This run uses the ASAP7 PDK with modified .lib files. The gates' delay, capacitance and power values were changed, so the results differ from those of the original ASAP7. The other PDK files (.lef, .gds, wire RC) are unchanged.

<file path="src/rtl/armleocpu_tlb_pkg.sv">
// rtl/armleocpu_tlb_pkg.sv - shared widths, metadata bit indices and types for the TLB
package armleocpu_tlb_pkg;

  localparam int VPN_W  = 20;
  localparam int PPN_W  = 22;
  localparam int META_W = 8;

  localparam int META_V = 0;
  localparam int META_R = 1;
  localparam int META_W_BIT = 2;
  localparam int META_X = 3;
  localparam int META_U = 4;
  localparam int META_G = 5;
  localparam int META_A = 6;
  localparam int META_D = 7;

  typedef enum logic {
    ST_IDLE,
    ST_WALK
  } tlb_state_t;

  typedef struct packed {
    logic [PPN_W-1:0]  ppn;
    logic [META_W-1:0] meta;
  } tlb_data_t;

endpackage

</file>
<file path="src/rtl/armleocpu_tlb_way.sv">
// rtl/armleocpu_tlb_way.sv - one TLB entry: storage, valid bit and VPN match
module armleocpu_tlb_way
  import armleocpu_tlb_pkg::*;
(
  input  logic             clk,
  input  logic             rst_n,
  input  logic             clear,
  input  logic             write_en,
  input  logic [VPN_W-1:0] write_vpn,
  input  tlb_data_t        write_data,
  input  logic [VPN_W-1:0] cmp_vpn,
  output logic             hit,
  output tlb_data_t        data
);

  logic             valid;
  logic [VPN_W-1:0] vpn;

  always_ff @(posedge clk or negedge rst_n) begin
    if (!rst_n) begin
      valid <= 1'b0;
      vpn   <= '0;
      data  <= '0;
    end else if (clear) begin
      valid <= 1'b0;
    end else if (write_en) begin
      valid <= 1'b1;
      vpn   <= write_vpn;
      data  <= write_data;
    end
  end

  assign hit = valid && (vpn == cmp_vpn);

endmodule

</file>
<file path="src/rtl/armleocpu_tlb.sv">
// rtl/armleocpu_tlb.sv - fully-associative TLB in front of the page table walker
// Optional hit/miss counters are built when ARMLEOCPU_TLB_STATS_EN is defined.
module armleocpu_tlb
  import armleocpu_tlb_pkg::*;
#(
  parameter int ENTRIES = 8
) (
  input  logic              clk,
  input  logic              rst_n,
  input  logic              lookup_valid,
  input  logic [VPN_W-1:0]  lookup_vpn,
  output logic              lookup_ready,
  input  logic              invalidate,
  output logic              lookup_done,
  output logic [PPN_W-1:0]  lookup_ppn,
  output logic [META_W-1:0] lookup_metadata,
  output logic              lookup_pagefault,
  output logic              lookup_accessfault,
  output logic              resolve_request,
  output logic [VPN_W-1:0]  virtual_address,
  input  logic              resolve_done,
  input  logic              resolve_pagefault,
  input  logic              resolve_accessfault,
  input  logic [META_W-1:0] resolve_metadata,
  input  logic [PPN_W-1:0]  resolve_physical_address
`ifdef ARMLEOCPU_TLB_STATS_EN
  ,
  output logic [31:0]       stat_hits,
  output logic [31:0]       stat_misses
`endif
);

  localparam int ENTRIES_W = $clog2(ENTRIES);

  tlb_state_t           state;
  logic [ENTRIES_W-1:0] ptr;
  logic                 invalidate_pending;
  logic [ENTRIES-1:0]   hit_vec;
  tlb_data_t            way_data [ENTRIES];
  tlb_data_t            hit_data;
  logic                 any_hit;
  logic                 accept;
  logic                 walk_end;
  logic                 refill;
  logic                 clear_all;

  // Scan downwards so the lowest matching index ends up selected.
  always_comb begin
    any_hit  = 1'b0;
    hit_data = '0;
    for (int i = ENTRIES - 1; i >= 0; i--) begin
      if (hit_vec[i]) begin
        any_hit  = 1'b1;
        hit_data = way_data[i];
      end
    end
  end

  assign lookup_ready = (state == ST_IDLE) && !invalidate;
  assign accept       = lookup_valid && lookup_ready;
  assign walk_end     = (state == ST_WALK) && resolve_done;
  assign refill       = walk_end && !resolve_pagefault && !resolve_accessfault
                        && !invalidate_pending && !invalidate;
  assign clear_all    = ((state == ST_IDLE) && invalidate)
                        || (walk_end && (invalidate_pending || invalidate));

  for (genvar g = 0; g < ENTRIES; g++) begin : g_way
    armleocpu_tlb_way u_way (
      .clk        (clk),
      .rst_n      (rst_n),
      .clear      (clear_all),
      .write_en   (refill && (ptr == ENTRIES_W'(g))),
      .write_vpn  (virtual_address),
      .write_data ('{ppn: resolve_physical_address, meta: resolve_metadata}),
      .cmp_vpn    (lookup_vpn),
      .hit        (hit_vec[g]),
      .data       (way_data[g])
    );
  end

  always_ff @(posedge clk or negedge rst_n) begin
    if (!rst_n) begin
      state              <= ST_IDLE;
      ptr                <= '0;
      invalidate_pending <= 1'b0;
      lookup_done        <= 1'b0;
      lookup_ppn         <= '0;
      lookup_metadata    <= '0;
      lookup_pagefault   <= 1'b0;
      lookup_accessfault <= 1'b0;
      resolve_request    <= 1'b0;
      virtual_address    <= '0;
    end else begin
      lookup_done <= 1'b0;
      case (state)
        ST_IDLE: begin
          if (accept) begin
            if (any_hit) begin
              lookup_done        <= 1'b1;
              lookup_ppn         <= hit_data.ppn;
              lookup_metadata    <= hit_data.meta;
              lookup_pagefault   <= 1'b0;
              lookup_accessfault <= 1'b0;
            end else begin
              virtual_address <= lookup_vpn;
              resolve_request <= 1'b1;
              state           <= ST_WALK;
            end
          end
        end
        ST_WALK: begin
          if (invalidate)
            invalidate_pending <= 1'b1;
          if (resolve_done) begin
            resolve_request    <= 1'b0;
            lookup_done        <= 1'b1;
            lookup_ppn         <= resolve_physical_address;
            lookup_metadata    <= resolve_metadata;
            lookup_pagefault   <= resolve_pagefault;
            lookup_accessfault <= resolve_accessfault;
            invalidate_pending <= 1'b0;
            state              <= ST_IDLE;
            if (refill)
              ptr <= ptr + 1'b1;
          end
        end
        default: state <= ST_IDLE;
      endcase
    end
  end

`ifdef ARMLEOCPU_TLB_STATS_EN
  always_ff @(posedge clk or negedge rst_n) begin
    if (!rst_n) begin
      stat_hits   <= '0;
      stat_misses <= '0;
    end else if (accept) begin
      if (any_hit)
        stat_hits <= stat_hits + 32'd1;
      else
        stat_misses <= stat_misses + 32'd1;
    end
  end
`endif

endmodule

</file>
<file path="config.mk">
export PLATFORM = asap7
export DESIGN_NAME = armleocpu_tlb
export DESIGN_NICKNAME = d
export VERILOG_FILES = /design/src/rtl/armleocpu_tlb_pkg.sv /design/src/rtl/armleocpu_tlb_way.sv /design/src/rtl/armleocpu_tlb.sv
export SDC_FILE = /design/constraint.sdc
export NUM_CORES = 1
export LEC_CHECK = 0
export BC_NLDM_LIB_FILES = /design/modified/asap7sc7p5t_AO_RVT_FF_nldm_211120.lib /design/modified/asap7sc7p5t_INVBUF_RVT_FF_nldm_220122.lib /design/modified/asap7sc7p5t_OA_RVT_FF_nldm_211120.lib /design/modified/asap7sc7p5t_SIMPLE_RVT_FF_nldm_211120.lib /design/modified/asap7sc7p5t_SEQ_RVT_FF_nldm_220123.lib
export BUFFER_PORTS_ARGS = -buffer_cell BUFx2_ASAP7_75t_R
export CORE_MARGIN = 1.2
export CORE_UTILIZATION = 58
export CORNER = BC
export CTS_CLUSTER_DIAMETER = 8
export DETAILED_ROUTE_END_ITERATION = 7
export PLACE_DENSITY = 0.78
export SYNTH_ARGS = -nofsm -noshare
export SYNTH_HDL_FRONTEND = slang
export SYNTH_SLANG_ARGS = --single-unit
</file>
<file path="constraint.sdc">
# times in ps, capacitances in fF
create_clock -name clk -period 560 [get_ports clk]
set_input_delay 56 -clock clk [delete_from_list [all_inputs] [get_ports clk]]
set_output_delay 56 -clock clk [all_outputs]
set_load 1 [all_outputs]
</file>
<file path="asap7_excerpts/config.mk">
# From asap7/config.mk (excerpt)
# A value set with ?= is a default, which the design's own settings replace.
export DONT_USE_CELLS          = *x1p*_ASAP7* *xp*_ASAP7*
export DONT_USE_CELLS          += SDF* ICG*
export PLACE_DENSITY ?= 0.60
export MIN_ROUTING_LAYER       ?= M2
export MIN_CLK_ROUTING_LAYER   ?= M4
export MAX_ROUTING_LAYER       ?= M7
</file>
<file path="asap7_excerpts/tech.lef">
# From asap7/lef/asap7_tech_1x_201209.lef (excerpt)
LAYER M2
  TYPE ROUTING ;
  DIRECTION HORIZONTAL ;
  WIDTH 0.018 ;
  PITCH 0.045 0.036 ;
END M2
LAYER M3
  TYPE ROUTING ;
  DIRECTION VERTICAL ;
  PITCH 0.036 ;
  WIDTH 0.018 ;
END M3
LAYER M4
  TYPE ROUTING ;
  DIRECTION HORIZONTAL ;
  PITCH 0.048 ;
  WIDTH 0.024 ;
END M4
LAYER M5
  TYPE ROUTING ;
  DIRECTION VERTICAL ;
  PITCH 0.048 ;
  WIDTH 0.024 ;
END M5
LAYER M6
  TYPE ROUTING ;
  DIRECTION HORIZONTAL ;
  PITCH 0.064 ;
  WIDTH 0.032 ;
END M6
LAYER M7
  TYPE ROUTING ;
  DIRECTION VERTICAL ;
  PITCH 0.064 ;
  WIDTH 0.032 ;
  TYPE ROUTING ;
  DIRECTION VERTICAL ;
END M7
# From asap7/lef/asap7sc7p5t_28_R_1x_220121a.lef (excerpt)
SITE asap7sc7p5t
  CLASS CORE ;
  SIZE 0.054 BY 0.270 ;
END asap7sc7p5t
</file>
<file path="asap7_excerpts/setRC.tcl">
# From asap7/setRC.tcl (excerpt)
# kohm/um and fF/um, for estimates until the routed wires are extracted.
set_layer_rc -layer M2 -resistance 4.62311E-02 -capacitance 1.84542E-01
set_layer_rc -layer M3 -resistance 3.63251E-02 -capacitance 1.53955E-01
set_layer_rc -layer M4 -resistance 2.03083E-02 -capacitance 1.89434E-01
set_layer_rc -layer M5 -resistance 1.93005E-02 -capacitance 1.71593E-01
set_layer_rc -layer M6 -resistance 1.18619E-02 -capacitance 1.76146E-01
set_layer_rc -layer M7 -resistance 1.25311E-02 -capacitance 1.47030E-01
set_wire_rc -signal -resistance 3.23151E-02 -capacitance 1.73323E-01
set_wire_rc -clock -resistance 5.13971E-02 -capacitance 1.44549E-01
</file>
<file path="asap7_excerpts/modified/cells.lib">
/* Modified .lib (not the original ASAP7 values) */
/* Excerpt of the modified library that the flow read. It holds, for a selection of cell families,
   the type with the most total area after synthesis of the first run. Some cells of the worst setup
   path after layout of the first run are included. Some of that path's arcs have their delay table,
   with only the index points near the path's slews and loads. Where several tables fit an arc's
   edges, the slowest sets its delay; tables that set no delay on this path are left out. Further
   tables are examples, with their first few index points only. All files have the units and
   conditions of the first. Everything else is left out. */
/* /design/modified/asap7sc7p5t_AO_RVT_FF_nldm_211120.lib (modified) */
library (asap7sc7p5t_AO_RVT_FF_nldm_211120) {
  delay_model : table_lookup;
  capacitive_load_unit (1,ff);
  leakage_power_unit : "1pW";
  time_unit : "1ps";
  voltage_unit : "1V";
  nom_voltage : 0.77;
  lu_table_template (delay_template_7x7_x1) {
    variable_1 : input_net_transition;
    variable_2 : total_output_net_capacitance;
  }
  cell (AO21x1_ASAP7_75t_R) {
    area : 0.08748;
    leakage_power () {
      value : 63.1516;
    }
    pin (Y) {
      direction : output;
      function : "(A1 * A2) + (B)";
      max_capacitance : 46.08;
    }
    pin (A1) {
      direction : input;
      capacitance : 0.713009;
    }
    pin (A2) {
      direction : input;
      capacitance : 0.729299;
    }
    pin (B) {
      direction : input;
      capacitance : 0.729632;
    }
  }
  cell (AOI21x1_ASAP7_75t_R) {
    area : 0.11664;
    pin (Y) {
      direction : output;
      function : "(!A1 * !B) + (!A2 * !B)";
      max_capacitance : 23.04;
      timing () {
        related_pin : "B";
        timing_sense : negative_unate;
        timing_type : combinational;
        when : "(A1 * !A2)";
        cell_rise (delay_template_7x7_x1) {
          index_1 ("10, 20");
          index_2 ("0.36, 0.72, 1.44");
          values ( \
            "11.592, 13.0242, 15.7861", \
            "14.5683, 16.4798, 19.9508" \
          );
        }
      }
    }
    pin (A1) {
      direction : input;
      capacitance : 1.42576;
    }
    pin (A2) {
      direction : input;
      capacitance : 1.25324;
    }
    pin (B) {
      direction : input;
      capacitance : 1.42786;
    }
  }
}
/* /design/modified/asap7sc7p5t_INVBUF_RVT_FF_nldm_220122.lib (modified) */
library (asap7sc7p5t_INVBUF_RVT_FF_nldm_211120) {
  lu_table_template (delay_template_7x7_x1) {
    variable_1 : input_net_transition;
    variable_2 : total_output_net_capacitance;
  }
  cell (BUFx2_ASAP7_75t_R) {
    area : 0.0729;
    leakage_power () {
      value : 34.7914;
    }
    pin (Y) {
      direction : output;
      function : "A";
      max_capacitance : 92.16;
    }
    pin (A) {
      direction : input;
      capacitance : 0.577042;
    }
  }
  cell (BUFx3_ASAP7_75t_R) {
    area : 0.08748;
    pin (Y) {
      direction : output;
      function : "A";
      max_capacitance : 92.16;
      timing () {
        related_pin : "A";
        timing_sense : positive_unate;
        timing_type : combinational;
        cell_fall (delay_template_7x7_x1) {
          index_1 ("5, 10, 20, 40");
          index_2 ("11.52, 23.04, 46.08");
          values ( \
            "34.5057, 49.2091, 78.2019", \
            "37.1142, 51.8398, 80.8458", \
            "42.1336, 56.8474, 85.8227", \
            "50.1158, 64.8995, 93.89" \
          );
        }
      }
    }
    pin (A) {
      direction : input;
      capacitance : 0.693513;
    }
  }
  cell (INVx1_ASAP7_75t_R) {
    area : 0.04374;
    leakage_power () {
      value : 12.068;
    }
    pin (Y) {
      direction : output;
      function : "!A";
      max_capacitance : 46.08;
      timing () {
        related_pin : "A";
        timing_sense : negative_unate;
        timing_type : combinational;
        cell_rise (delay_template_7x7_x1) {
          index_1 ("5, 10");
          index_2 ("0.72, 1.44");
          values ( \
            "5.09658, 7.03448", \
            "6.54694, 8.68469" \
          );
        }
      }
    }
    pin (A) {
      direction : input;
      capacitance : 0.711065;
    }
  }
}
/* /design/modified/asap7sc7p5t_OA_RVT_FF_nldm_211120.lib (modified) */
library (asap7sc7p5t_OA_RVT_FF_nldm_211120) {
  lu_table_template (delay_template_7x7_x1) {
    variable_1 : input_net_transition;
    variable_2 : total_output_net_capacitance;
  }
  power_lut_template (power_template_7x7_x1) {
    variable_1 : input_transition_time;
    variable_2 : total_output_net_capacitance;
  }
  cell (OA211x2_ASAP7_75t_R) {
    area : 0.11664;
    pin (Y) {
      direction : output;
      function : "(A1 * B * C) + (A2 * B * C)";
      max_capacitance : 92.16;
      timing () {
        related_pin : "C";
        timing_sense : positive_unate;
        timing_type : combinational;
        when : "(A1 * A2 * B)";
        cell_fall (delay_template_7x7_x1) {
          index_1 ("80, 160");
          index_2 ("1.44, 2.88");
          values ( \
            "66.9475, 71.0239", \
            "89.8807, 94.3652" \
          );
        }
      }
    }
    pin (A1) {
      direction : input;
      capacitance : 0.800926;
    }
    pin (A2) {
      direction : input;
      capacitance : 0.84422;
    }
    pin (B) {
      direction : input;
      capacitance : 0.646785;
    }
    pin (C) {
      direction : input;
      capacitance : 0.661946;
    }
  }
  cell (OA21x2_ASAP7_75t_R) {
    area : 0.10206;
    leakage_power () {
      value : 86.4269;
    }
    pin (Y) {
      direction : output;
      function : "(A1 * B) + (A2 * B)";
      max_capacitance : 92.16;
      internal_power () {
        related_pin : "B";
        when : "(!A1 * A2)";
        rise_power (power_template_7x7_x1) {
          index_1 ("5, 10");
          index_2 ("1.44, 2.88");
          values ( \
            "0.223311, 0.233645", \
            "0.217243, 0.226891" \
          );
        }
      }
    }
    pin (A1) {
      direction : input;
      capacitance : 0.915168;
    }
    pin (A2) {
      direction : input;
      capacitance : 0.959765;
    }
    pin (B) {
      direction : input;
      capacitance : 0.941755;
    }
  }
}
/* /design/modified/asap7sc7p5t_SIMPLE_RVT_FF_nldm_211120.lib (modified) */
library (asap7sc7p5t_SIMPLE_RVT_FF_nldm_250407) {
  lu_table_template (delay_template_7x7) {
    variable_1 : input_net_transition;
    variable_2 : total_output_net_capacitance;
  }
  power_lut_template (power_template_7x7) {
    variable_1 : input_transition_time;
    variable_2 : total_output_net_capacitance;
  }
  cell (AND2x2_ASAP7_75t_R) {
    area : 0.08748;
    pin (Y) {
      direction : output;
      function : "(A * B)";
      max_capacitance : 92.16;
      timing () {
        related_pin : "A";
        timing_sense : positive_unate;
        timing_type : combinational;
        cell_fall (delay_template_7x7) {
          index_1 ("20, 40");
          index_2 ("1.44, 2.88");
          values ( \
            "30.5162, 33.9926", \
            "38.6257, 42.2554" \
          );
        }
      }
    }
    pin (A) {
      direction : input;
      capacitance : 0.565527;
    }
    pin (B) {
      direction : input;
      capacitance : 0.577011;
    }
  }
  cell (AND3x1_ASAP7_75t_R) {
    area : 0.08748;
    cell_leakage_power : 41.2687;
    leakage_power () {
      value : 41.2687;
    }
    pin (Y) {
      direction : output;
      function : "(A * B * C)";
      max_capacitance : 46.08;
    }
    pin (A) {
      direction : input;
      capacitance : 0.653322;
    }
    pin (B) {
      direction : input;
      capacitance : 0.612447;
    }
    pin (C) {
      direction : input;
      capacitance : 0.645417;
    }
  }
  cell (NAND2x1_ASAP7_75t_R) {
    area : 0.08748;
    cell_leakage_power : 34.3207;
    leakage_power () {
      value : 34.3207;
    }
    pin (Y) {
      direction : output;
      function : "(!A) + (!B)";
      max_capacitance : 46.08;
      timing () {
        related_pin : "A";
        timing_sense : negative_unate;
        timing_type : combinational;
        cell_rise (delay_template_7x7) {
          index_1 ("5, 10");
          index_2 ("0.72, 1.44, 2.88");
          values ( \
            "8.84063, 11.1232, 15.5602", \
            "10.7091, 13.0053, 17.4726" \
          );
        }
      }
      internal_power () {
        related_pin : "B";
        rise_power (power_template_7x7) {
          index_1 ("5, 10, 20");
          index_2 ("0.72, 1.44");
          values ( \
            "0.256402, 0.28033", \
            "0.233854, 0.254614", \
            "0.225882, 0.238302" \
          );
        }
      }
    }
    pin (A) {
      direction : input;
      capacitance : 1.49978;
    }
    pin (B) {
      direction : input;
      capacitance : 1.50196;
    }
  }
  cell (NOR2x1_ASAP7_75t_R) {
    area : 0.08748;
    cell_leakage_power : 25.2301;
    leakage_power () {
      value : 25.2301;
    }
    pin (Y) {
      direction : output;
      function : "(!A * !B)";
      max_capacitance : 46.08;
      timing () {
        related_pin : "A";
        timing_sense : negative_unate;
        timing_type : combinational;
        cell_rise (delay_template_7x7) {
          index_1 ("5, 10");
          index_2 ("0.72, 1.44, 2.88");
          values ( \
            "7.34494, 9.38989, 13.3896", \
            "8.66425, 10.7745, 14.7941" \
          );
        }
      }
    }
    pin (A) {
      direction : input;
      capacitance : 1.18749;
    }
    pin (B) {
      direction : input;
      capacitance : 1.20357;
    }
  }
  cell (OR4x1_ASAP7_75t_R) {
    area : 0.10206;
    cell_leakage_power : 25.2673;
    leakage_power () {
      value : 25.2673;
    }
    pin (Y) {
      direction : output;
      function : "(A) + (B) + (C) + (D)";
      max_capacitance : 46.08;
      timing () {
        related_pin : "B";
        timing_sense : positive_unate;
        timing_type : combinational;
        cell_fall (delay_template_7x7) {
          index_1 ("10, 20");
          index_2 ("0.72, 1.44, 2.88, 5.76");
          values ( \
            "24.6858, 27.5613, 32.2623, 40.1823", \
            "26.8262, 29.6945, 34.3977, 42.3257" \
          );
        }
      }
    }
    pin (A) {
      direction : input;
      capacitance : 0.808024;
    }
    pin (B) {
      direction : input;
      capacitance : 0.754783;
    }
    pin (C) {
      direction : input;
      capacitance : 0.753171;
    }
    pin (D) {
      direction : input;
      capacitance : 0.775445;
    }
  }
  cell (TIEHIx1_ASAP7_75t_R) {
    area : 0.04374;
    cell_leakage_power : 0.579447;
    leakage_power () {
      value : 0.579447;
    }
    pin (H) {
      direction : output;
      function : "1";
    }
  }
  cell (XNOR2x2_ASAP7_75t_R) {
    area : 0.16038;
    cell_leakage_power : 98.7936;
    leakage_power () {
      value : 98.7936;
    }
    pin (Y) {
      direction : output;
      function : "(A * B) + (!A * !B)";
      max_capacitance : 92.16;
      timing () {
        related_pin : "A";
        timing_sense : negative_unate;
        timing_type : combinational;
        when : "!B";
        cell_fall (delay_template_7x7) {
          index_1 ("80, 160, 320");
          index_2 ("1.44, 2.88");
          values ( \
            "56.762, 60.8074", \
            "66.0856, 70.1463", \
            "78.6488, 82.5711" \
          );
        }
      }
    }
    pin (A) {
      direction : input;
      capacitance : 1.12553;
    }
    pin (B) {
      direction : input;
      capacitance : 1.05491;
    }
  }
}
/* /design/modified/asap7sc7p5t_SEQ_RVT_FF_nldm_220123.lib (modified) */
library (asap7sc7p5t_SEQ_RVT_FF_nldm_220123) {
  lu_table_template (delay_template_7x7) {
    variable_1 : input_net_transition;
    variable_2 : total_output_net_capacitance;
  }
  power_lut_template (passive_power_template_7x1) {
    variable_1 : input_transition_time;
  }
  cell (DFFASRHQNx1_ASAP7_75t_R) {
    area : 0.37908;
    leakage_power () {
      value : 120.123;
    }
    pin (QN) {
      direction : output;
      function : "IQN";
      max_capacitance : 46.08;
      timing () {
        related_pin : "CLK";
        timing_sense : non_unate;
        timing_type : rising_edge;
        cell_rise (delay_template_7x7) {
          index_1 ("20, 40");
          index_2 ("5.76, 11.52");
          values ( \
            "105.385, 134.249", \
            "112.258, 141.111" \
          );
        }
      }
    }
    pin (CLK) {
      direction : input;
      capacitance : 0.543404;
      internal_power () {
        when : "(!D * !RESETN * !SETN * !QN)";
        rise_power (passive_power_template_7x1) {
          index_1 ("5, 10, 20");
          values ( \
            "0.431505, 0.425261, 0.419214" \
          );
        }
      }
    }
    pin (D) {
      direction : input;
      capacitance : 0.673303;
    }
    pin (RESETN) {
      direction : input;
      capacitance : 0.867142;
    }
    pin (SETN) {
      direction : input;
      capacitance : 1.25762;
    }
    ff (IQN,IQNN) {
      clear : "!SETN";
      clocked_on : "CLK";
      next_state : "!D";
      preset : "!RESETN";
    }
  }
}
</file>
The following results are with the modified .lib, not the original.
* Word-level counts from Yosys, hierarchy flattened
Cells that the tools add are included.
** Operators by class
- Add/subtract/negate cells :: 1
- Eq/ne operators :: 19
- Mux-type cells :: 60
- Bitwise logic cells :: 3
- Reductions and logical operators :: 54
** Operator list (count)
- $mux W30 :: 8
- $eq A20 B20 Y1 :: 8
- $mux W22 :: 3
- $pmux W22 S2 :: 1
- $mux W1 :: 39
- $logic_and A1 B1 Y1 :: 25
- $mux W8 :: 3
- $reduce_and A2 Y1 :: 9
- $reduce_bool A2 Y1 :: 9
- $pmux W8 S2 :: 1
- $eq A3 B3 Y1 const B :: 4
- $reduce_and A3 Y1 :: 4
- $pmux W1 S2 :: 5
- $ne A2 B2 Y1 const B :: 4
- $eq A3 B2 Y1 const B :: 2
- $logic_not A1 Y1 :: 4
- $add A3 B1 Y3 const B :: 1
- $eq A3 B1 Y1 const B :: 1
- $logic_not A3 Y1 :: 1
- $not A1 Y1 :: 3
- $logic_or A1 B1 Y1 :: 2
** Word-level totals
- Bits in registers :: 467
- Bits of input ports :: 57
- Output and inout port bits :: 55
- Logic and storage cells :: 179

* Longest topological paths before layout
Gate-level depths: netlist of the first run.
- Word-level depth :: 13
- Depth in mapped cells :: 13
- Mapped depth without buffers :: 9

* Cells and area by module
A second synthesis of the first run with hierarchy kept.
** Second synthesis, totals
- Cell total of the unflattened synthesis :: 2478
- Area, all modules :: 355.446 µm²
** Modules (own cells, without submodules)
- armleocpu_tlb_way :: times used 8, cells each 225, area each 34.467 µm², sequential area each 19.333 µm²
- armleocpu_tlb :: times used 1, cells each 678, area each 79.709 µm², sequential area each 22.366 µm²

* Worst setup path after synthesis of the first run
Ideal clock, no wire load.
- Path kind :: register to register
- Start point :: reg g_way[3].u_way.vpn[3]
- End point :: reg lookup_metadata[0]
- Setup time :: 27.6 ps
- Arrival :: 445.7 ps
- Data required time :: 532.4 ps
- Path slack :: 86.6 ps
- Cell stages (with the launch flop) :: 12
- Buffers on the path :: 2
- Clock period less this slack :: 473.4 ps
- Path through :: DFFASRHQNx1 XNOR2x2 OR4x1 OR4x1 OR5x1 BUFx3 AND2x4 AND5x2 OAI21x1 INVx3 BUFx6f AOI21x1
** Between the ends
- Cells in the longest elaborated chain, start to end :: 9
- Elaborated cells between the ends (all ways) :: 15
- Those cells by class :: eq/ne: 2; mux: 11; reduce/logical: 2
** Ends and longest elaborated chain
- start: declaration :: RTL line armleocpu_tlb_way.sv:17 : logic [VPN_W-1:0] vpn;
- start signal: assignment :: RTL line armleocpu_tlb_way.sv:28 : vpn <= write_vpn;
- $eq A20 B20 Y1 * :: RTL line armleocpu_tlb_way.sv:33 : assign hit = valid && (vpn == cmp_vpn);
- $logic_and A1 B1 Y1 * :: RTL line armleocpu_tlb_way.sv:33
- $mux W30 (4 in series) :: RTL line armleocpu_tlb.sv:52 : if (hit_vec[i]) begin
- $mux W8 :: RTL line armleocpu_tlb.sv:98 : if (any_hit) begin
- $mux W8 :: RTL line armleocpu_tlb.sv:97 : if (accept) begin
- $pmux W8 S2 :: RTL line armleocpu_tlb.sv:95 : case (state)
- end signal: assignment :: RTL line armleocpu_tlb.sv:101 : lookup_metadata <= hit_data.meta;
- end signal: assignment :: RTL line armleocpu_tlb.sv:118 : lookup_metadata <= resolve_metadata;
- end: declaration :: RTL line armleocpu_tlb.sv:16 : output logic [META_W-1:0] lookup_metadata,
Mark *: on every way between the ends. The rest lies on a longest branch, timed or not. The select of a mux whose other input is x is not followed.
A chain may end at the register's enable or synchronous reset.

* Worst setup path in the final report of the first run
- Start point :: reg g_way[0].u_way.vpn[10]
- End point :: reg lookup_metadata[0]
** Between the ends
- Cells in the longest elaborated chain, start to end :: 6
- Elaborated cells between the ends (all ways) :: 9
- Those cells by class :: eq/ne: 2; mux: 5; reduce/logical: 2
** Ends and longest elaborated chain (RTL line)
- start: declaration :: armleocpu_tlb_way.sv:17
- start signal: assignment :: armleocpu_tlb_way.sv:28
- $eq A20 B20 Y1 * :: armleocpu_tlb_way.sv:33
- $logic_and A1 B1 Y1 * :: armleocpu_tlb_way.sv:33
- $mux W30 :: armleocpu_tlb.sv:52
- $mux W8 :: armleocpu_tlb.sv:98
- $mux W8 :: armleocpu_tlb.sv:97
- $pmux W8 S2 :: armleocpu_tlb.sv:95
Marks and branches as above.

* The excerpt's cells in the synthesized netlist of the first run
** Cells by type
- DFFASRHQNx1 :: count 467, area of all instances 177.030 µm²
- OA21x2 :: count 281, area of all instances 28.679 µm²
- NAND2x1 :: count 298, area of all instances 26.069 µm²
- AO21x1 :: count 209, area of all instances 18.283 µm²
- NOR2x1 :: count 177, area of all instances 15.484 µm²
- BUFx2 :: count 173, area of all instances 12.612 µm²
- OR4x1 :: count 98, area of all instances 10.002 µm²
- OA211x2 :: count 76, area of all instances 8.865 µm²
- XNOR2x2 :: count 55, area of all instances 8.821 µm²
- INVx1 :: count 136, area of all instances 5.949 µm²
- AND3x1 :: count 61, area of all instances 5.336 µm²
- AOI21x1 :: count 32, area of all instances 3.732 µm²
- AND2x2 :: count 31, area of all instances 2.712 µm²
- BUFx3 :: count 22, area of all instances 1.925 µm²
- TIEHIx1 :: count 1, area of all instances 0.044 µm²
- types not in the excerpt (28) :: count 302, area of all instances 38.579 µm²
- all cells :: count 2419, area of all instances 364.121 µm²

* Worst setup path after layout of the first run, arc by arc
Loads are pin plus wire capacitance. Wire resistance can move a delay away from a plain table lookup.
** Start of the path
- Path kind :: register to register
- Clock arrival at the launching flip-flop :: 118.7 ps
** Arcs
- DFFASRHQNx1 :: pins CLK->QN, edge in and out rise->rise, input wire delay 0.0 ps, input slew 22.0 ps, fanout 4, output load 6.75 fF, cell delay 110.6 ps, arrival at the output 229.3 ps
- XNOR2x2 :: pins A->Y, edge in and out rise->fall, input wire delay 1.2 ps, input slew 88.8 ps, fanout 1, output load 1.08 fF, cell delay 56.7 ps, arrival at the output 287.3 ps
- OR4x1 :: pins B->Y, edge in and out fall->fall, input wire delay 0.1 ps, input slew 14.5 ps, fanout 1, output load 1.27 fF, cell delay 27.8 ps, arrival at the output 315.2 ps
- OR5x1 :: pins E->Y, edge in and out fall->fall, input wire delay 0.1 ps, input slew 12.9 ps, fanout 2, output load 1.62 fF, cell delay 36.5 ps, arrival at the output 351.9 ps
- OR4x1 :: pins B->Y, edge in and out fall->fall, input wire delay 0.1 ps, input slew 16.5 ps, fanout 2, output load 3.25 fF, cell delay 34.2 ps, arrival at the output 386.2 ps
- AND2x2 :: pins A->Y, edge in and out fall->fall, input wire delay 0.9 ps, input slew 23.8 ps, fanout 2, output load 2.19 fF, cell delay 33.8 ps, arrival at the output 421.0 ps
- BUFx3 :: pins A->Y, edge in and out fall->fall, input wire delay 0.2 ps, input slew 14.6 ps, fanout 24, output load 25.57 fF, cell delay 52.8 ps, arrival at the output 474.0 ps
- OA211x2 :: pins C->Y, edge in and out fall->fall, input wire delay 9.5 ps, input slew 85.0 ps, fanout 1, output load 1.10 fF, cell delay 67.4 ps, arrival at the output 550.9 ps
- OA21x2 :: pins B->Y, edge in and out fall->fall, input wire delay 0.1 ps, input slew 16.0 ps, fanout 1, output load 1.15 fF, cell delay 20.3 ps, arrival at the output 571.3 ps
- OA211x2 :: pins A2->Y, edge in and out fall->fall, input wire delay 0.1 ps, input slew 11.3 ps, fanout 1, output load 1.64 fF, cell delay 31.8 ps, arrival at the output 603.2 ps
- AOI21x1 :: pins B->Y, edge in and out fall->rise, input wire delay 0.2 ps, input slew 16.1 ps, fanout 1, output load 0.77 fF, cell delay 15.4 ps, arrival at the output 618.8 ps
** End of the path
- Arrival :: 618.9 ps
- Data required time :: 649.4 ps
- Path slack :: 30.5 ps

The following results are with the modified .lib, not the original.
==> results of run 1 <==
state kept, by name, indices dropped and copies added, names as in the netlist:
name and count:
g_way.u_way.data 240, g_way.u_way.valid 8, g_way.u_way.vpn 160, invalidate_pending 1
lookup_accessfault 1, lookup_done 1, lookup_metadata 8, lookup_pagefault 1
lookup_ppn 22, ptr 3, resolve_request 1, state 1
virtual_address 20
Yosys cell counts, types with 4 or more instances:
| library cell | number | share of area, % |
|---|---|---|
| AOI22x1 | 7 | 0.28 |
| BUFx4f | 9 | 0.29 |
| OAI21x1 | 32 | 1.0 |
| XOR2x2 | 25 | 1.1 |
| OR2x2 | 34 | 0.82 |
| OAI22x1 | 7 | 0.28 |
| OA21x2 | 281 | 7.9 |
| OR5x1 | 16 | 0.51 |
| XNOR2x2 | 55 | 2.4 |
| AND2x2 | 31 | 0.74 |
| OR3x1 | 41 | 0.99 |
| OA211x2 | 76 | 2.4 |
| AND4x1 | 12 | 0.34 |
| DFFASRHQNx1 | 467 | 49 |
| AOI21x1 | 32 | 1.0 |
| NAND2x1 | 298 | 7.2 |
| OR4x1 | 98 | 2.7 |
| OA22x2 | 5 | 0.20 |
| AO21x1 | 209 | 5.0 |
| BUFx2 | 173 | 3.5 |
| BUFx6f | 15 | 0.60 |
| AO221x1 | 47 | 1.9 |
| NOR2x1 | 177 | 4.3 |
| NOR3x1 | 4 | 0.18 |
| AO22x1 | 12 | 0.43 |
| BUFx3 | 22 | 0.53 |
| AND3x1 | 61 | 1.5 |
| INVx1 | 136 | 1.6 |
| XNOR2x1 | 17 | 0.82 |
per-layer routing:
layer / up-vias / routed length, um / global-route usage, %
M7: - / 0 / 0
M6: 0 / 17 / 0
M5: 6 / 321 / 3.27
M4: 262 / 1340 / 3.01
M3: 2569 / 4860 / 31.7
M2: 14900 / 2790 / 32.5
M1: 8932 / - / -
repair_timing:
item	in CTS	in global routing
setup endpoints to repair	0	0
hold buffers	118	0
endpoints found under the hold margin	366	0
cells by family after synthesis:
logic type,Yosys count,synth area share (%)
buf+inv,356,6.53
compound gates,717,20.9
flops,467,48.6
simple gates,780,19.5
xor+xnor,98,4.39
other cells,1,0.0120
power by group through the flow:
| stage | logic, uW | registers, uW | clock network (uW) |
|---|---|---|---|
| after floorplan | 714 | 1970 | 0 |
| after global placement | 864 | 2000 | 0 |
| after detailed placement | 873 | 2000 | 0 |
| after CTS | 902 | 1950 | 1390 |
| after global routing | 942 | 1960 | 1430 |
| final | 910 | 1950 | 1390 |
worst max-delay path, stage by stage, from the launching register on:
cell and delay (ps):
DFFASRHQNx1 111, XNOR2x2 57, OR4x1 28, OR5x1 37, OR4x1 34, AND2x2 34
BUFx3 53, OA211x2 67, OA21x2 20, OA211x2 32, AOI21x1 15
final timing paths:
path | start | endpoint | slack (ps) | depth (start not counted)
min | lookup_vpn[5] | virtual_address[5]$_DFFE_PN0P_ | 9 | 3
max reg2reg | g_way[0].u_way.vpn[10]$_DFFE_PN0P_ | lookup_metadata[0]$_DFFE_PN0P_ | 31 | 10
max in group asynchronous | rst_n | g_way[4].u_way.data[17]$_DFFE_PN0P_ | 467 | 4
min reg2reg | lookup_ppn[14]$_DFFE_PN0P_ | lookup_ppn[14]$_DFFE_PN0P_ | 71 | 1
min in group asynchronous | rst_n | g_way[6].u_way.vpn[4]$_DFFE_PN0P_ | 10 | 4
max | g_way[0].u_way.vpn[10]$_DFFE_PN0P_ | lookup_metadata[0]$_DFFE_PN0P_ | 31 | 10
cell type report:
| cell class | instances | area, um^2 |
|---|---|---|
| clock buffers | 38 | 11.3 |
| clock inverters | 24 | 4.32 |
| fillers | 3053 | 207 |
| inverters | 137 | 6.04 |
| multi-input cells | 1595 | 164 |
| flip-flops and latches | 467 | 177 |
| well taps | 184 | 5.37 |
| tie cells | 467 | 20.4 |
| repair buffers | 309 | 25.6 |
through the flow:
step / total power (uW) / std cells
after CTS: 4240 / 3221
after detailed placement: 2870 / 3041
after floorplan: 2680 / 2885
after global placement: 2860 / 3041
final: 4260 / 3221
after global routing: 4330 / 3221
==> metrics.yaml, run 1 <==
cells_and_area:
  diodes: 0
  stdcell_area_um2: 414
  area_growth_pct: 13.6
  layout_common_cells: "467 x DFFASRHQNx1, 467 x TIEHIx1, 294 x NAND2x1, 281 x OA21x2, 227 x BUFx2"
  fin_nets: 3068
  final_util_pct: 66.6
  drive_above_1_share_pct: 29.5
clock_network:
  cts_max_path_buffers: 3
  clk_latency_ps: 122
  clkSinkCount: 467
  root_buffer: "BUFx8"
  post-cts-setup-buffers: 0
  cts_buffers: 34
  clkTransAtPathRegs_ps: 22
  ctsHtreeMaxLevel: 2
  cts_tree: "built"
global_routing:
  grt_first_pass_wirelength_um: 13800
  first_global_vias: 23500
  overflow: 0
  track_usage_pct: 14.4
  grt_start_max_net_pins: 77
die:
  die_area_um2: 754
  start_util_pct: 58.6
  num_io_pins: 112
  rows: 92
  fp.dieH_um: 27.5
  dieWidth_um: 27.5
  core_um2: 621
sta:
  final-setup-viol-count: 0
  final-max-slew-violation-count: 0
  rsz0062_at_grt: "false"
  fin_crit_sh_pct: 94.6
  period_minus_slack_ps: 529
  hold_violations: 0
  max_slew_margin_pct: 27.5
  fin_hold_ws_ps: 8.99
  worst_pin_slew_ps: 232
  fmaxAchievable_ghz: 1.89
  setup_tns_ps: 0
  worst_slack_ps: 30.5
  fin_skew_ps: 12.1
power:
  cellInternalPower_uw: 3050
  p_switching_uw: 1200
  combPwrFrac_pct: 21.4
  p_leak_uw: 0.142
  switching_share_pct: 28.2
  p_clk_share_pct: 32.7
  ir_drop_mv: 4.24
  seqPwrFrac_pct: 45.9
  p_per_area_nw_per_um2: 10300
route:
  via_count: 26600
  drc: 0
  drt_iter0_drc: 735
  antenna_left: 0
  drtPass1Iterations: 5
  vias_per_cell: 8.27
  finalWirelength_um: 9320
  avgRoutedWirePerCell_um: 2.89
synthesis:
  syn_inst: 2419
  synth-async-reset-ratio_pct: 100
  synthFlopType: "DFFASRHQNx1"
  synth_cell_type_count: 43
  syn_area_um2: 364
  syn_area_per_cell_um2: 0.151
  yosys_warnings: 1
  ys_ff_latch: 467
  yosysSeqAreaShare_pct: 48.6
critical_path:
  startpoint_type: "register"
  cp.required_ps: 649
  endpoint_kind: "register"
  worstPathMaxFanout: 24
  arrival_ps: 619
  crit_type: "reg -> reg"
placed_design:
  routabilityCongestion: 0.598
  postPlaceCellArea_um2: 389
  port_buffers: 111
  dp_hpwl_um: 6070
  dpl_worst_slack_ps: 29.3
job:
  maxCapViolCount: 0
worst_hold_path:
  hold_class: "in -> reg"
outcome:
  status: "finished clean"
Note: power is estimated with default switching activity, not from simulation.
==> run 2: changes to the inputs <==
Settings changed: ABC_AREA set to 1, PLACE_DENSITY 0.78 to 0.77.
The following results are with the modified .lib, not the original.
==> run 2 against run 1 <==
Compared with the run above:
- combinational power increased by 57%
- critical endpoint unchanged
- largest cell class is now multi-input combinational cells
- die area rose by 15%
- cell count is 30% higher
- clock skew up 2.2 ps
- via count up 11%
- highest routed layer is now M5
- total power increased by 25%
- fmax grew 6.6%
- first-iteration DRC count grew 5.7%
==> metrics.yaml, run 2 <==
outcome:
  status: "finished clean"
cells_and_area:
  layout_common_cells: "1120 x NOR2x1, 492 x AO21x1, 467 x DFFASRHQNx1, 467 x TIEHIx1, 306 x INVx1"
  final_util_pct: 66.7
  stdcell_count: 4172
  stdcell_area_um2: 480
  drive_above_1_share_pct: 14.8
  top_register: "g_way.u_way.data"
  top_regs: "g_way.u_way.data: 240 flops, g_way.u_way.vpn: 160 flops, lookup_ppn: 22 flops"
  diodes: 0
  final_common_cell: "NOR2x1"
  area_growth_pct: 13.3
  fin_nets: 3954
  largest_register_ffs: 240
sta:
  fin_skew_ps: 14.4
  fin_crit_sh_pct: 88.7
  hold_violations: 0
  rsz0062_at_grt: "false"
  period_minus_slack_ps: 497
  worst_slack_ps: 63.3
  max_slew_margin_pct: 1.18
  setup_tns_ps: 0
  worst_pin_slew_ps: 316
  final-setup-viol-count: 0
  final-max-slew-violation-count: 0
  fmaxAchievable_ghz: 2.01
clock_network:
  ctsHtreeMaxLevel: 2
  post-cts-setup-buffers: 0
  clkTransAtPathRegs_ps: 30
  clkSinkCount: 467
  cts_max_path_buffers: 3
  clk_latency_ps: 128
  root_buffer: "BUFx8"
  cts_tree: "built"
  cts_buffers: 36
die:
  rows: 99
  fp.dieH_um: 29.4
  start_util_pct: 58.9
  dieWidth_um: 29.4
  die_area_um2: 866
  core_um2: 720
  num_io_pins: 112
placed_design:
  postPlaceCellArea_um2: 452
  dp_hpwl_um: 7320
  dp_cells: 3981
  dpl_worst_slack_ps: 55.9
  port_buffers: 111
  routabilityCongestion: 0.612
global_routing:
  first_global_vias: 26400
  grt_use_m4_pct: 2.33
  track_usage_pct: 13.8
  grt.busiest_layer: "M2"
  m3_usage_pct: 30.4
  grt.m2_usage_pct: 31.5
  grt_start_max_net_pins: 81
  overflow: 0
  grt_first_pass_wirelength_um: 15100
route:
  drtPass1Iterations: 5
  vias_per_cell: 7.08
  via_count: 29500
  drc: 0
  finalWirelength_um: 10100
  wl_m3_um: 5280
  antenna_left: 0
  drt_iter0_drc: 777
  avgRoutedWirePerCell_um: 2.41
  drt-m2-wl_um: 3310
  dr_wl_m4_um: 1170
synthesis:
  syn_area_um2: 424
  synth-async-reset-ratio_pct: 100
  synth_area_leaders: "DFFASRHQNx1 42%, NOR2x1 23%, AO21x1 10%"
  synthSimpleGateAreaFrac_pct: 36.8
  synth_comb_area_leader: "simple AND/OR/NAND/NOR gates"
  syn_area_per_cell_um2: 0.130
  syn_inst: 3262
  synth_compound_area_share_pct: 12.5
  synth_top_area_share_pct: 41.8
  yosys_warnings: 1
  synthFlopType: "DFFASRHQNx1"
  synth_cell_type_count: 40
  ys_ff_latch: 467
  synth-xor-area-share_pct: 1.17
  synth_top_area_cell: "DFFASRHQNx1"
  yosysSeqAreaShare_pct: 41.8
  synth_common_cells: "1128 x NOR2x1, 492 x AO21x1, 467 x DFFASRHQNx1, 307 x INVx1, 232 x NAND2x1"
  synthAdderAreaFrac_pct: 0
  synth_most_common_cell: "NOR2x1"
critical_path:
  startpoint_type: "register"
  crit_chain: "INVx1 -> NAND2x1 -> NAND2x1 -> NOR2x1 -> NAND2x1 -> NOR2x1 -> NAND2x1 -> NOR2x1 -> NOR2x1 -> NAND2x1 -> NOR2x2 -> NOR2x2 -> NOR2x2 -> INVx8 -> BUFx3 -> NAND2x1 -> NOR2x1 -> NOR2x1"
  worstPathMaxFanout: 26
  cp.required_ps: 658
  crit_family: "simple AND/OR/NAND/NOR gates"
  arrival_ps: 595
  endpoint_kind: "register"
  critPathMaxStageDelay_ps: 111
  cp_slowest_cell: "DFFASRHQNx1"
  worst-path-buf-inv: 3
  crit_type: "reg -> reg"
job:
  maxCapViolCount: 0
power:
  p_leak_uw: 0.147
  p_per_area_nw_per_um2: 11100
  ir_drop_mv: 7.29
worst_hold_path:
  hold_class: "in -> reg"
run 2: changes by cell type after synthesis, sizes merged, moves of 58 or more:
| cell | delta |
|---|---|
| NAND2 | -61 |
| AND3 | -58 |
| INV | +182 |
| NOR3 | +84 |
| AO21 | +283 |
| OA21 | -244 |
| NOR2 | +964 |
| OA211 | -76 |
run 2: per-stage QoR:
stage / total power [uW] / hold slack, ps
2_1_floorplan: 3600 / 26.4
5_1_grt: 5430 / 2.89
3_3_place_gp: 3830 / 64.3
6_report: 5310 / 4.86
4_1_cts: 5300 / 0.770
3_5_place_dp: 3840 / 63.7
run 2: worst register-to-register path, stage delays in order (launching register included):
cell and delay [ps]:
DFFASRHQNx1 111, INVx1 24, NAND2x1 12, NAND2x1 15
NOR2x1 13, NAND2x1 14, NOR2x1 19, NAND2x1 23
NOR2x1 20, NOR2x1 20, NAND2x1 15, NOR2x2 15
NOR2x2 18, NOR2x2 22, INVx8 16, BUFx3 75
NAND2x1 16, NOR2x1 13, NOR2x1 9
run 2: path summary, 6_finish.rpt:
| check | endpoint | from | slack (ps) | depth (start not counted) |
|---|---|---|---|---|
| max | lookup_metadata[0]$_DFFE_PN0P_ | g_way[7].u_way.vpn[5]$_DFFE_PN0P_ | 63 | 18 |
| min in group asynchronous | g_way[4].u_way.vpn[12]$_DFFE_PN0P_ | rst_n | 10 | 5 |
| min | g_way[6].u_way.data[17]$_DFFE_PN0P_ | resolve_physical_address[9] | 5 | 4 |
| min reg2reg | lookup_ppn[3]$_DFFE_PN0P_ | lookup_ppn[3]$_DFFE_PN0P_ | 75 | 3 |
| max reg2reg | lookup_metadata[0]$_DFFE_PN0P_ | g_way[7].u_way.vpn[5]$_DFFE_PN0P_ | 63 | 18 |
| max in group asynchronous | g_way[5].u_way.data[21]$_DFFE_PN0P_ | rst_n | 434 | 5 |
run 2: area by class of cell:
| cell class | instances | area, um^2 |
|---|---|---|
| repair buffers | 328 | 28.1 |
| fillers | 3912 | 240 |
| well taps | 248 | 7.23 |
| clock buffers | 36 | 10.8 |
| flip-flops and latches | 467 | 177 |
| clock inverters | 29 | 7.79 |
| tie cells | 467 | 20.4 |
| multi-input cells | 2278 | 214 |
| inverters | 319 | 14.3 |
run 2: routing by layer:
metal	up-vias	part of all wire (%)
M6	0	0
M3	2031	52
M2	16300	33
M5	0	3.0
M7	-	0
M1	11000	-
M4	216	12
run 2: logic make-up (layout without fill, tap and decap cells):
kind of cell           count (synthesis)  after routing
other                                  1            467
XOR/XNOR                              31             31
buffers and inverters                516            712
AND/OR/NAND/NOR                     1668           1668
flip-flops                           467            467
AO/OA/AOI/OAI                        579            579
run 2: power breakdown:
part | internal [uW] | total, uW | switching, uW | leakage [uW]
logic | 697 | 1430 | 732 | 0.104
clock network | 829 | 1470 | 643 | 0.00582
registers | 2080 | 2410 | 328 | 0.0372
run 2: timing repair:
item	CTS	global route
endpoints found under the setup margin	0	0
hold endpoints to repair	352	8
hold buffers	122	4
==> run 3: changes to the inputs <==
Settings changed: CORE_UTILIZATION 58 to 29, PLACE_DENSITY 0.77 to unset.
Clock period 560 ps to 420 ps, I/O delays scaled along.
The following results are with the modified .lib, not the original.
==> run 3 against run 2 <==
Compared with the run above:
- hold slack worse by 2.8 ps
- total power up 41%
- clock skew up 0.19 ps
- non-clock buffer count up 461
- the flow now finishes with violations (negative setup slack)
- first-iteration DRC count down 30%
- utilization down 30 points
- clock power up 32%
- cell area up 9.8%
- fmax up 11%
- critical endpoint is now lookup_ppn[1]$_DFFE_PN0P_
- global-route usage down 5.4 points
==> metrics.yaml, run 3 (synthesis gave the netlist of run 2 again) <==
outcome:
  status: "finished, violations left"
  violations: "negative setup slack"
global_routing:
  first_global_vias: 28100
  overflow: 0
  grt_first_pass_wirelength_um: 17200
  grt_start_max_net_pins: 69
  track_usage_pct: 8.41
placed_design:
  postPlaceCellArea_um2: 494
  routabilityCongestion: 0.607
  dpl_worst_slack_ps: -31.3
  dp_hpwl_um: 8760
  port_buffers: 111
sta:
  period_minus_slack_ps: 446
  fin_crit_sh_pct: 106
  fin_skew_ps: 14.6
  fmaxAchievable_ghz: 2.24
  hold_violations: 0
  final-max-slew-violation-count: 0
  final-setup-viol-count: 43
  fin_hold_ws_ps: 2.06
  max_slew_margin_pct: 33.5
  worst_pin_slew_ps: 213
  rsz0062_at_grt: "true"
  worst_slack_ps: -26.1
critical_path:
  reg2reg_depth: 18
  startpoint_type: "register"
  arrival_ps: 547
  cp.required_ps: 521
  worstPathMaxFanout: 10
  crit_type: "reg -> reg"
  endpoint_kind: "register"
cells_and_area:
  fin_nets: 4415
  stdcell_area_um2: 527
  area_growth_pct: 24.3
  diodes: 0
  top_regs: "g_way.u_way.data: 240 flops, g_way.u_way.vpn: 160 flops, lookup_ppn: 22 flops"
  final_util_pct: 36.3
  layout_common_cells: "1111 x NOR2x1, 492 x AO21x1, 467 x DFFASRHQNx1, 467 x TIEHIx1, 391 x BUFx3"
  drive_above_1_share_pct: 24.2
  top_register: "g_way.u_way.data"
  final_common_cell: "NOR2x1"
  largest_register_ffs: 240
power:
  combPwrFrac_pct: 31.8
  p_clk_share_pct: 25.9
  seqPwrFrac_pct: 42.3
  p_per_area_nw_per_um2: 14200
  p_switching_uw: 2330
  switching_share_pct: 31.2
  p_leak_uw: 0.166
  power_uw: 7490
  cellInternalPower_uw: 5150
  ir_drop_mv: 9.59
route:
  drtPass1Iterations: 4
  avgRoutedWirePerCell_um: 2.49
  antenna_left: 0
  finalWirelength_um: 11800
  via_count: 31700
  drc: 0
  vias_per_cell: 6.69
  drt_iter0_drc: 542
clock_network:
  cts_tree: "built"
  ctsHtreeMaxLevel: 2
  clkTransAtPathRegs_ps: 28
  clk_latency_ps: 131
  clkSinkCount: 467
  cts_max_path_buffers: 3
  cts_buffers: 36
  root_buffer: "BUFx8"
die:
  die_area_um2: 1650
  dieWidth_um: 40.6
  fp.dieH_um: 40.6
  core_um2: 1450
  start_util_pct: 29.2
  num_io_pins: 112
  rows: 141
worst_hold_path:
  hold_depth: 4
  hold_class: "in -> reg"
job:
  maxCapViolCount: 0
-- run 3: changes by cell type in the layout (fill, tap and decap cells not counted), sizes merged --
cell | previous run | this run
BUF | 364 | 828
INV | 330 | 332
CKINVDC | 18 | 13
-- run 3: path summary, 6_finish.rpt --
check | start | to | slack [ps]
setup / recovery | g_way[7].u_way.vpn[5]$_DFFE_PN0P_ | lookup_ppn[1]$_DFFE_PN0P_ | -26
hold reg to reg | lookup_ppn[4]$_DFFE_PN0P_ | lookup_ppn[4]$_DFFE_PN0P_ | 74
max in group asynchronous | rst_n | g_way[3].u_way.vpn[1]$_DFFE_PN0P_ | 307
hold / removal | lookup_vpn[2] | virtual_address[2]$_DFFE_PN0P_ | 2
setup reg to reg | g_way[7].u_way.vpn[5]$_DFFE_PN0P_ | lookup_ppn[1]$_DFFE_PN0P_ | -26
min in group asynchronous | rst_n | g_way[7].u_way.data[19]$_DFFE_PN0P_ | 13
-- run 3: timing repair --
item                                    in CTS  in global routing
hold buffers                               170                  0
setup buffers                               10                  5
endpoints found under the hold margin      477                  0
gates cloned                                 4                  2
pin swaps                                    3                  1
endpoints found under the setup margin      48                 56
-- run 3: per-stage QoR --
stage / TNS [ps] / cells
after global routing: -1098 / 4738
final: -550 / 4738
after detailed placement: -1111 / 4482
after CTS: -219 / 4731
after floorplan: 0 / 3728
after global placement: -1021 / 4482
-- run 3: power by group through the flow --
stage	Sequential, uW	Combinational [uW]	Clock (uW)
floorplan	3190	1610	0
global placement	3230	2270	0
detailed placement	3230	2280	0
CTS	3160	2370	1950
global route	3190	2480	2010
finish	3170	2380	1940
-- run 3: area by class of cell --
| class | instances | area [um^2] |
|---|---|---|
| Tie cell | 467 | 20.4 |
| Clock inverter | 26 | 6.23 |
| Inverter | 319 | 14.4 |
| Sequential cell | 467 | 177 |
| Tap cell | 353 | 10.3 |
| Fill cell | 7025 | 926 |
| Multi-Input combinational cell | 2278 | 215 |
| Clock buffer | 39 | 11.1 |
| Timing Repair Buffer | 789 | 72.4 |
-- run 3: worst max-delay path: stages (launching register included) --
cell and delay (ps):
DFFASRHQNx1 95, INVx1 17, NAND2x1 13, NAND2x1 16
NOR2x1 13, NAND2x1 15, NOR2x1 15, NAND2x1 23
NOR2x1 18, NOR2x1 16, NAND2x1 14, NOR2x2 14
NOR2x2 14, NOR2x2 21, INVx8 11, BUFx12f 40
NAND2x1 13, NOR2x1 15, NOR2x1 9
-- run 3: metal layers --
layer / routed length [um] / track usage, % / vias up
M1: - / - / 11900
M2: 4380 / 19.3 / 18000
M3: 6110 / 18.4 / 1636
M4: 1060 / 1.70 / 171
M5: 257 / 1.27 / 2
M6: 0 / 0 / 0
M7: 0 / 0 / -
